`config.mk`:
```
export PLATFORM = asap7
export DESIGN_NAME = regfile_dump_reader
export DESIGN_NICKNAME = d
export VERILOG_FILES = /design/src/rtl/regfile_dump_reader.sv
export SDC_FILE = /design/constraint.sdc
export NUM_CORES = 1
export LEC_CHECK = 0
export ABC_AREA = 1
export BUFFER_PORTS_ARGS = -buffer_cell BUFx2_ASAP7_75t_R
export CORE_ASPECT_RATIO = 1.5
export CORE_MARGIN = 3
export CORE_UTILIZATION = 45
export CORNER = BC
export CTS_CLUSTER_SIZE = 30
export DETAILED_ROUTE_END_ITERATION = 16
export PLACE_DENSITY = 0.72
export RECOVER_POWER = 50
export SLEW_MARGIN = 20
export SYNTH_ARGS = -nofsm -noshare
export SYNTH_HDL_FRONTEND = slang
export SYNTH_SLANG_ARGS = --single-unit
```
`constraint.sdc`:
```
# times in ps, capacitances in fF
create_clock -name clk -period 230 [get_ports clk]
set_input_delay 69 -clock clk [delete_from_list [all_inputs] [get_ports clk]]
set_output_delay 69 -clock clk [all_outputs]
set_load 5 [all_outputs]
```
`src/rtl/regfile_dump_reader.sv`:
```
// Debug read master for the CPU register file. It walks the registers two at a
// time through the combinational read ports and streams each word out on a valid/ready handshake.
//
// state  | meaning
// IDLE   | waiting for start, read addresses parked at 0
// READ   | pair 2p/2p+1 addressed, captured at the edge
// SEND_A | presenting register 2p
// SEND_B | presenting register 2p+1
// DONE   | one-cycle done pulse
module regfile_dump_reader #(
  parameter int NUM_REGS = 32,
  parameter int ADDR_W   = 5,
  parameter int DATA_W   = 32
) (
  input  logic              clk,
  input  logic              n_rst,
  input  logic              start,
  input  logic              abort,
  output logic              busy,
  output logic              done,
  output logic [ADDR_W-1:0] rf_ra1,
  output logic [ADDR_W-1:0] rf_ra2,
  input  logic [DATA_W-1:0] rf_rd1,
  input  logic [DATA_W-1:0] rf_rd2,
  output logic              out_valid,
  input  logic              out_ready,
  output logic [DATA_W-1:0] out_data,
  output logic [ADDR_W-1:0] out_idx,
  output logic              out_last
);

  localparam logic [ADDR_W-2:0] LAST_P = (ADDR_W-1)'(NUM_REGS/2 - 1);

  typedef enum logic [2:0] {IDLE, READ, SEND_A, SEND_B, DONE} state_t;

  state_t            state;
  logic [ADDR_W-2:0] p;
  logic [ADDR_W-2:0] p_inc;
  logic [DATA_W-1:0] buf_a;
  logic [DATA_W-1:0] buf_b;

  assign p_inc = p + 1'b1;

  // Both words come straight from the capture buffers, so they stay stable while stalled.
  assign out_data = (state == SEND_B) ? buf_b : buf_a;

  always_ff @(posedge clk or negedge n_rst) begin
    if (!n_rst) begin
      state     <= IDLE;
      p         <= '0;
      buf_a     <= '0;
      buf_b     <= '0;
      busy      <= 1'b0;
      done      <= 1'b0;
      out_valid <= 1'b0;
      out_idx   <= '0;
      out_last  <= 1'b0;
      rf_ra1    <= '0;
      rf_ra2    <= '0;
    end else begin
      done <= 1'b0;
      if (abort && state != IDLE) begin
        state     <= IDLE;
        p         <= '0;
        busy      <= 1'b0;
        out_valid <= 1'b0;
        out_idx   <= '0;
        out_last  <= 1'b0;
        rf_ra1    <= '0;
        rf_ra2    <= '0;
      end else begin
        case (state)
          IDLE: begin
            if (start) begin
              state  <= READ;
              p      <= '0;
              busy   <= 1'b1;
              rf_ra1 <= '0;
              rf_ra2 <= ADDR_W'(1);
            end
          end
          READ: begin
            buf_a     <= rf_rd1;
            buf_b     <= rf_rd2;
            out_valid <= 1'b1;
            out_idx   <= {p, 1'b0};
            out_last  <= 1'b0;
            state     <= SEND_A;
          end
          SEND_A: begin
            if (out_ready) begin
              out_idx  <= {p, 1'b1};
              out_last <= (p == LAST_P);
              state    <= SEND_B;
            end
          end
          SEND_B: begin
            if (out_ready) begin
              out_valid <= 1'b0;
              out_last  <= 1'b0;
              if (p == LAST_P) begin
                state  <= DONE;
                done   <= 1'b1;
                rf_ra1 <= '0;
                rf_ra2 <= '0;
              end else begin
                // Address the next pair now so READ sees settled read data.
                p      <= p_inc;
                rf_ra1 <= {p_inc, 1'b0};
                rf_ra2 <= {p_inc, 1'b1};
                state  <= READ;
              end
            end
          end
          DONE: begin
            state <= IDLE;
            busy  <= 1'b0;
            p     <= '0;
          end
          default: state <= IDLE;
        endcase
      end
    end
  end

endmodule

```
==> summary.txt, run 1 <==
Synthesis
  • Netlist cell types: 26
  • Top_reg_cell synth: DFFASRHQNx1
  • Area contributors post-synth: DFFASRHQNx1, NAND2x1, OA21x2
  • Top-count cell post-synth: NAND2x1
  • Commonest cells in the netlist: NAND2x1, DFFASRHQNx1, OA21x2, OAI21x1, AO21x1
  • Yosys top cell by area: DFFASRHQNx1
  • Async set or reset register ratio after synthesis: 100.0%
  • Flops & latches, synth: 85
  • Area share of the largest cell type after synthesis: 48.53%
  • Syn Inst Count: 440
  • Synth Cell Area: 66.40 um2
  • Post-Syn Area per Cell: 0.1509 um2
  • Sequential-to-total area share from yosys stat: 48.53%
  • Synth warn: 1

Timing
  • RSZ-0062 raised after global routing: yes
  • Setup violators final: 32
  • Setup TNS Final: -1089 ps
  • Worst slew pin tran: 102.2 ps
  • Post-layout minimum cycle time: 267.4 ps
  • Slew HR: 68.05%
  • Final Skew: 3.659 ps
  • Fin. max-slew vios: 0
  • Final hold vios: 0
  • Fin crit share: 116.3%
  • PnR worst setup slack: -37.44 ps
  • Fmax: 3.739 GHz

Clocking
  • Number of CTS-inserted buffers: 9
  • H-tree depth: 3
  • CTS hold repair buffers: 0
  • Clk pin slew, worst setup/hold paths: 20 ps
  • Clock Tree Root: BUFx4
  • Skew-Pair Late Insertion Delay: 49 ps
  • Clock sink total: 85
  • CTS tree: built
  • CTS max path bufs: 2

Power
  • Comb power frac: 56.9%
  • Pint: 1845 uW
  • Sw Share: 43.35%
  • Power per cell area: 38300 nW/um2
  • Power share of the clock group: 11.1%
  • Net load switching power: 1412 uW
  • Maximum VDD drop: 10.96 mV
  • Leakage power: 0.04286 uW
  • Sequential share of power: 31.9%

GRT
  • Global Route Usage Sum: 6.095%
  • Largest net degree at the start of global routing: 28
  • Gr ovfl total: 0
  • Vias in the first global route: 4680
  • First-pass GRT wire length: 2568 um

Layout
  • Area of the multi-input gates: 30.18 um2
  • Filler cell count: 810
  • Ant diodes: 0
  • Area Overhead vs Synth: 28.04%
  • Ratio of cells with drive above 1 in the final layout: 37.16%
  • Core Util, Final: 59.01%
  • # nets final: 718
  • Reg area: 32.22 um2

Die
  • Initial Utilization: 46.08%
  • Row count: 54
  • Area of the die: 332.3 um2
  • Die X-Extent: 15.92 um
  • Core area: 144.1 um2
  • Die height: 20.88 um
  • Boundary Pins: 120

Outcome
  • Failing checks: negative setup slack
  • Outcome: finished, violations left

Worst setup path
  • Slowest cell delay on critical path: 50 ps
  • CP max FO: 9
  • Crit path cell chain: INVx3 -> NOR2x2 -> NAND2x2 -> BUFx6f -> BUFx12f -> OAI21x1 -> BUFx3
  • CP max stage cell: DFFASRHQNx1
  • CP endpoint kind: primary output
  • Startpoint types: register
  • WS Path Type: reg2out
  • Critical Path RT: 161 ps
  • Worst EP arrival: 198 ps

Place
  • Dpl hpwl: 1346 um
  • IO Port Bufs: 118
  • GPL Wtd Cong: 0.5537

Detailed routing
  • Post-route DRC: 0
  • Drt pass-1 iters: 4
  • 1st-iter DRT viols: 79
  • Vias per cell: 6.113
  • Final WL: 1654 um
  • Wire per inst: 2.171 um
  • Via Count: 4658
  • Post-route ant nets: 0

Run
  • Max_cap viols: 0

Hold path
  • Hold WC Path Type: in2async
==> power by group through the flow <==
stage	clock network [uW]	logic [uW]	registers, uW
after global placement	0	1760	1050
after CTS	370	1880	1040
after global routing	385	1940	1050
final	363	1850	1040
after detailed placement	0	1780	1060
after floorplan	0	1450	1040
==> repair_timing <==
item | 4_1_cts | 5_1_grt
cloned | 2 | 0
endpoints found under the setup margin | 32 | 32
pin swaps | 13 | 0
setup buffers | 4 | 0
gates resized for setup | 38 | 0
==> cells by family after synthesis <==
family	count (synthesis)	share of synthesized area, %
AOI/OAI and AO/OA	159	25.05
xor gates and xnor gates	2	0.4831
buffers and inverters	61	5.885
DFF	85	48.53
other	2	0.1318
and+or+nand+nor	131	19.92
==> through the flow <==
stage | setup slack (ps) | area, um2 | total power [uW] | hold slack [ps] | instances
after detailed placement | 14.07 | 81.76 | 2836 | 39.63 | 740
final | -37.44 | 85.02 | 3257 | 23.51 | 762
after global placement | 16.24 | 81.76 | 2818 | 39.72 | 740
after floorplan | -5.869 | 70.29 | 2487 | 38.00 | 524
after CTS | -37.96 | 85.19 | 3289 | 23.83 | 762
after global routing | -45.08 | 85.02 | 3378 | 21.98 | 762
==> state kept, by name (all words and copies together), names as in the netlist <==
signal     cells
out_last       1
buf_a         32
buf_b         32
done           1
out_idx        5
state          3
p              4
busy           1
rf_ra1         1
rf_ra2         4
out_valid      1
==> routing by layer <==
metal / track usage, % / share of wire, % / wire (um)
M7: 0 / 0 / 0
M6: 0 / 0 / 0
M5: 4.405 / 11 / 190
M4: 3.431 / 12 / 203
M3: 11.44 / 46 / 754
M2: 10.89 / 31 / 505
==> final cells by class <==
| type | instances | share of cell area [%] |
|---|---|---|
| sequential | 85 | 37.90 |
| tie | 86 | 4.425 |
| inverter | 30 | 1.612 |
| timing repair buffer | 145 | 14.49 |
| clock inverter | 5 | 0.8060 |
| multi-input combinational | 292 | 35.50 |
| tap | 108 | 3.704 |
| clock buffer | 11 | 1.561 |
==> final timing paths <==
check	startpoint	endpoint	cells after the start	slack, ps
setup / recovery	state[2]$_DFFE_PN0P_	out_data[13]	7	-37
setup reg to reg	state[1]$_DFFE_PN0P_	buf_b[17]$_DFFE_PN0P_	6	7
hold reg to reg	out_idx[0]$_DFFE_PN0P_	out_idx[0]$_DFFE_PN0P_	1	39
min in group clk	rf_rd2[30]	buf_b[30]$_DFFE_PN0P_	2	32
max in group asynchronous	n_rst	p[0]$_DFFE_PN0P_	2	126
hold / removal	n_rst	buf_b[18]$_DFFE_PN0P_	1	24
==> critical path, delay by kind of cell (launching register included) <==
kind                   cells  cell delay [ps]
buffers and inverters      4               60
AOI/OAI and AO/OA          1                8
and+or+nand+nor            2               26
DFF                        1               50
==> cells in the final DEF (no fill, tap or decap), drive strengths merged <==
cell type    n
XNOR2        1
TIEHI       85
OAI22        1
DFFASRHQN   85
TIELO        1
NAND2      100
OAI21       52
OA21        65
INV         34
BUF        156
NOR3         5
OA22         1
AO21        35
NOR2        14
XOR2         1
CKINVDC      1
AND2         2
NAND3       10
AOI21        4
AO32         1
Power figures use the tool's default switching activity.
==> run 2: changes to the inputs <==
- RECOVER_POWER: 50 -> 25
==> run 2 against run 1 <==
Effect of this change: the flow still finishes with violations (negative setup slack); critical path type unchanged; worst setup slack lost 0.12 ps; global-route usage is the same; critical path depth stayed put; cell area up 0.10%.
==> summary.txt, run 2 (synthesized netlist as in run 1, its figures left out) <==
Outcome
  • Outcome: finished, violations left
  • Failing checks: negative setup slack

Detailed routing
  • Vias per cell: 6.129
  • Wire per inst: 2.171 um
  • M2 WL: 501 um
  • Post-route DRC: 0
  • Via Count: 4670
  • Drt pass-1 iters: 4
  • M4 routed WL: 207 um
  • Final WL: 1654 um
  • Post-route ant nets: 0
  • M3 WL: 754 um
  • 1st-iter DRT viols: 80

Layout
  • Area Overhead vs Synth: 28.17%
  • Final Instance Count excl. Fillers: 762
  • Ratio of cells with drive above 1 in the final layout: 37.31%
  • Final instance area: 85.10 um2
  • Biggest regs: buf_a x32, buf_b x32, out_idx x5
  • Most frequent cells in the layout: NAND2x1, BUFx2, DFFASRHQNx1, TIEHIx1, OA21x2
  • # nets final: 718
  • Leading cell type in the layout, fill and taps excluded: NAND2x1
  • Ant diodes: 0

Place
  • DP Area: 81.76 um2
  • IO Port Bufs: 118
  • Dpl hpwl: 1346 um
  • Setup slack at placement: 14.07 ps
  • Cell total after placement: 740
  • GPL Wtd Cong: 0.5537

Timing
  • Hold_ws: 23.50 ps
  • Final hold vios: 0
  • Fmax: 3.738 GHz
  • PnR worst setup slack: -37.56 ps
  • Fin crit share: 116.3%
  • Post-layout minimum cycle time: 267.6 ps
  • Slew HR: 68.52%
  • RSZ-0062 raised after global routing: yes
  • Setup violators final: 32
  • Worst slew pin tran: 100.7 ps
  • Final Skew: 3.667 ps
  • Fin. max-slew vios: 0

GRT
  • Gr ovfl total: 0
  • Largest net degree at the start of global routing: 28
  • Global Route Usage Sum: 6.095%
  • First-pass GRT wire length: 2568 um
  • Vias in the first global route: 4680

Die
  • Boundary Pins: 120
  • Core area: 144.1 um2
  • Initial Utilization: 46.08%
  • Die X-Extent: 15.92 um
  • Die height: 20.88 um
  • Row count: 54
  • Area of the die: 332.3 um2

Worst setup path
  • WS Path Type: reg2out
  • Worst EP arrival: 199 ps
  • CP max FO: 9
  • CP endpoint kind: primary output
  • Startpoint types: register
  • Critical Path RT: 161 ps

Power
  • Leakage power: 0.04300 uW
  • Maximum VDD drop: 10.95 mV
  • Power per cell area: 38280 nW/um2

Clocking
  • CTS tree: built
  • H-tree depth: 3
  • Clk pin slew, worst setup/hold paths: 21 ps
  • Skew-Pair Late Insertion Delay: 49 ps
  • Number of CTS-inserted buffers: 9
  • Clock Tree Root: BUFx4
  • Clock sink total: 85
  • CTS max path bufs: 2

Hold path
  • Hold WC Path Type: in2async

Run
  • Max_cap viols: 0
[run 2: worst paths after layout]
path                                        start  slack [ps]                     end  depth (start not counted)
setup / recovery             state[2]$_DFFE_PN0P_         -38            out_data[13]                          7
hold / removal                              n_rst          24   buf_b[18]$_DFFE_PN0P_                          1
setup reg to reg             state[1]$_DFFE_PN0P_          25   buf_b[17]$_DFFE_PN0P_                          6
hold reg to reg            out_idx[0]$_DFFE_PN0P_          39  out_idx[0]$_DFFE_PN0P_                          1
max in group asynchronous                   n_rst         126        p[0]$_DFFE_PN0P_                          2
min in group clk                       rf_rd2[30]          32   buf_b[30]$_DFFE_PN0P_                          2
[run 2: report_power, final]
group          switching, uW  leakage, uW  total [uW]  internal (uW)
clock                    205      0.00144         363            158
combinational           1030       0.0314        1860            828
sequential               181       0.0101        1040            858
[run 2: layer usage]
layer / track usage, % / up-vias
M1: - / 1768
M2: 10.89 / 2557
M3: 11.44 / 250
M4: 3.431 / 93
M5: 4.405 / 2
M6: 0 / 0
M7: 0 / -
[run 2: critical path, cell delays in order (launching register included)]
cell,delay (ps)
DFFASRHQNx1,50
INVx3,11
NOR2x2,13
NAND2x2,13
BUFx6f,17
BUFx12f,15
OAI21x1,8
BUFx3,17
[run 2: layout make-up]
| cell class | instances | area [um2] |
|---|---|---|
| inverters | 30 | 1.371 |
| tie cells | 86 | 3.762 |
| clock inverters | 5 | 0.6853 |
| repair buffers | 145 | 12.35 |
| well taps | 108 | 3.149 |
| flip-flops and latches | 85 | 32.22 |
| clock buffers | 11 | 1.327 |
| fillers | 811 | 58.98 |
| multi-input cells | 292 | 30.24 |
[run 2: per-stage QoR]
step | TNS, ps | utilization [%] | power (uW)
final | -1089 | 59.07 | 3258
after global routing | -1352 | 59.07 | 3380
after CTS | -1131 | 59.13 | 3289
after detailed placement | 0 | 56.75 | 2836
after global placement | 0 | 56.75 | 2818
after floorplan | -176.1 | - | 2487
[run 2: what timing repair did]
item,4_1_cts,5_1_grt
gates resized for setup,38,0
hold buffers,0,0
cloned,2,0
setup buffers,4,0
endpoints found under the setup margin,32,32
pin swaps,13,0
==> run 3: changes to the inputs <==
- PLACE_DENSITY: 0.72 -> 0.7
- clock period: 230 -> 290 ps (I/O delays scaled with it)
==> run 3 against run 2 <==
Effect of this change: the flow now finishes without violations; routed wire length is 0.97% higher; clock power is 16% lower; count of clock-buffer cells in the layout is 2 higher; final cell count is 1.2% lower; global-route usage hardly changed; die area stayed put; flip-flop and latch count stayed put; register-to-register slack better by 48 ps; sequential power is 21% lower; cell area is 1.7% lower; critical path type unchanged; largest cell class unchanged.
==> summary.txt, run 3 (synthesized netlist as in run 1, its figures left out) <==
Outcome
  • Outcome: complete, no violations

GRT
  • GR Util M3: 11.47%
  • First-pass GRT wire length: 2557 um
  • Global Route Usage Sum: 6.130%
  • Largest net degree at the start of global routing: 54
  • Gr ovfl total: 0
  • M4 usage: 3.443%
  • Grt peak-use layer: M3
  • M2 usage: 11.08%
  • Vias in the first global route: 4617

Place
  • DP Area: 80.74 um2
  • Setup slack at placement: 35.71 ps
  • IO Port Bufs: 118
  • GPL Wtd Cong: 0.5473
  • Dpl hpwl: 1349 um
  • Cell total after placement: 733

Clocking
  • Skew-Pair Late Insertion Delay: 48 ps
  • Clock sink total: 85
  • Clk pin slew, worst setup/hold paths: 19 ps
  • Clock Tree Root: BUFx4
  • Number of CTS-inserted buffers: 9
  • CTS tree: built
  • H-tree depth: 3
  • CTS max path bufs: 2

Power
  • Power per cell area: 30470 nW/um2
  • Maximum VDD drop: 9.776 mV
  • Leakage power: 0.04051 uW

Layout
  • Ratio of cells with drive above 1 in the final layout: 36.43%
  • Final Instance Count excl. Fillers: 753
  • Leading cell type in the layout, fill and taps excluded: BUFx2
  • Ant diodes: 0
  • # nets final: 709
  • Final instance area: 83.69 um2
  • Most frequent cells in the layout: BUFx2, NAND2x1, DFFASRHQNx1, TIEHIx1, OA21x2
  • Biggest regs: buf_a x32, buf_b x32, out_idx x5
  • Area Overhead vs Synth: 26.04%

Timing
  • Post-layout minimum cycle time: 284.9 ps
  • Worst slew pin tran: 103.5 ps
  • Fmax: 3.510 GHz
  • RSZ-0062 raised after global routing: yes
  • Fin crit share: 98.25%
  • PnR worst setup slack: 5.063 ps
  • Final hold vios: 0
  • Final Skew: 2.941 ps
  • Setup violators final: 0
  • Slew HR: 67.67%
  • Fin. max-slew vios: 0

Die
  • Die X-Extent: 15.92 um
  • Initial Utilization: 46.08%
  • Core area: 144.1 um2
  • Area of the die: 332.3 um2
  • Die height: 20.88 um
  • Boundary Pins: 120
  • Row count: 54

Worst setup path
  • Startpoint types: register
  • WS Path Type: reg2out
  • CP endpoint kind: primary output
  • CP max FO: 12
  • Worst EP arrival: 198 ps
  • Critical Path RT: 203 ps

Run
  • Max_cap viols: 0

Detailed routing
  • 1st-iter DRT viols: 129
  • Wire per inst: 2.218 um
  • Via Count: 4705
  • Post-route DRC: 0
  • Vias per cell: 6.248
  • Post-route ant nets: 0
  • Final WL: 1670 um
  • Drt pass-1 iters: 4

Hold path
  • Hold WC Path Type: reg2reg
## run 3: metal layers
metal  vias to the layer above  wire length (um)
M1                        1750                 -
M2                        2583               501
M3                         270               765
M4                          98               210
M5                           4               193
M6                           0                 0
M7                           -                 0
## run 3: worst paths after layout
path                                   startpoint                     end  slack, ps  depth (start not counted)
max                          state[2]$_DFFE_PN0P_            out_data[27]          5                          6
min                        out_idx[0]$_DFFE_PN0P_  out_idx[0]$_DFFE_PN0P_         40                          1
max reg2reg                  state[1]$_DFFE_PN0P_   buf_a[28]$_DFFE_PN0P_         73                          6
min reg2reg                out_idx[0]$_DFFE_PN0P_  out_idx[0]$_DFFE_PN0P_         40                          1
max in group asynchronous                   n_rst   buf_b[11]$_DFFE_PN0P_        164                          2
min in group asynchronous                   n_rst    buf_a[2]$_DFFE_PN0P_         44                          1
## run 3: where the power goes
part | internal [uW] | switching [uW]
registers | 681 | 145
clock network | 148 | 158
logic | 607 | 811
## run 3: layout make-up
| cell class | count | area [um2] |
|---|---|---|
| Fill cell | 777 | 60.39 |
| Sequential cell | 85 | 32.22 |
| Multi-Input combinational cell | 292 | 30.24 |
| Timing Repair Buffer | 136 | 10.80 |
| Tie cell | 86 | 3.762 |
| Tap cell | 108 | 3.149 |
| Clock buffer | 13 | 1.633 |
| Inverter | 30 | 1.385 |
| Clock inverter | 3 | 0.4957 |
## run 3: repair_timing
action / 4_1_cts / 5_1_grt
pin swaps: 0 / 7
setup buffers: 2 / 2
hold buffers: 0 / 0
resized for setup: 9 / 11
setup endpoints to repair: 32 / 32
## run 3: stage by stage
step	utilization [%]	total power, uW	hold WS (ps)	setup TNS, ps
final	58.09	2550	39.79	0
after global routing	58.09	2646	41.42	-63.23
after CTS	57.85	2547	40.05	0
after detailed placement	56.04	2232	39.87	0
after global placement	56.04	2216	39.62	0
after floorplan	-	1964	38.00	0
## run 3: critical path, stage by stage, from the launching register on
cell	delay [ps]
DFFASRHQNx1	50
INVx3	11
NOR2x2	14
BUFx4f	22
AO21x1	21
OAI21x1	6
BUFx2	21
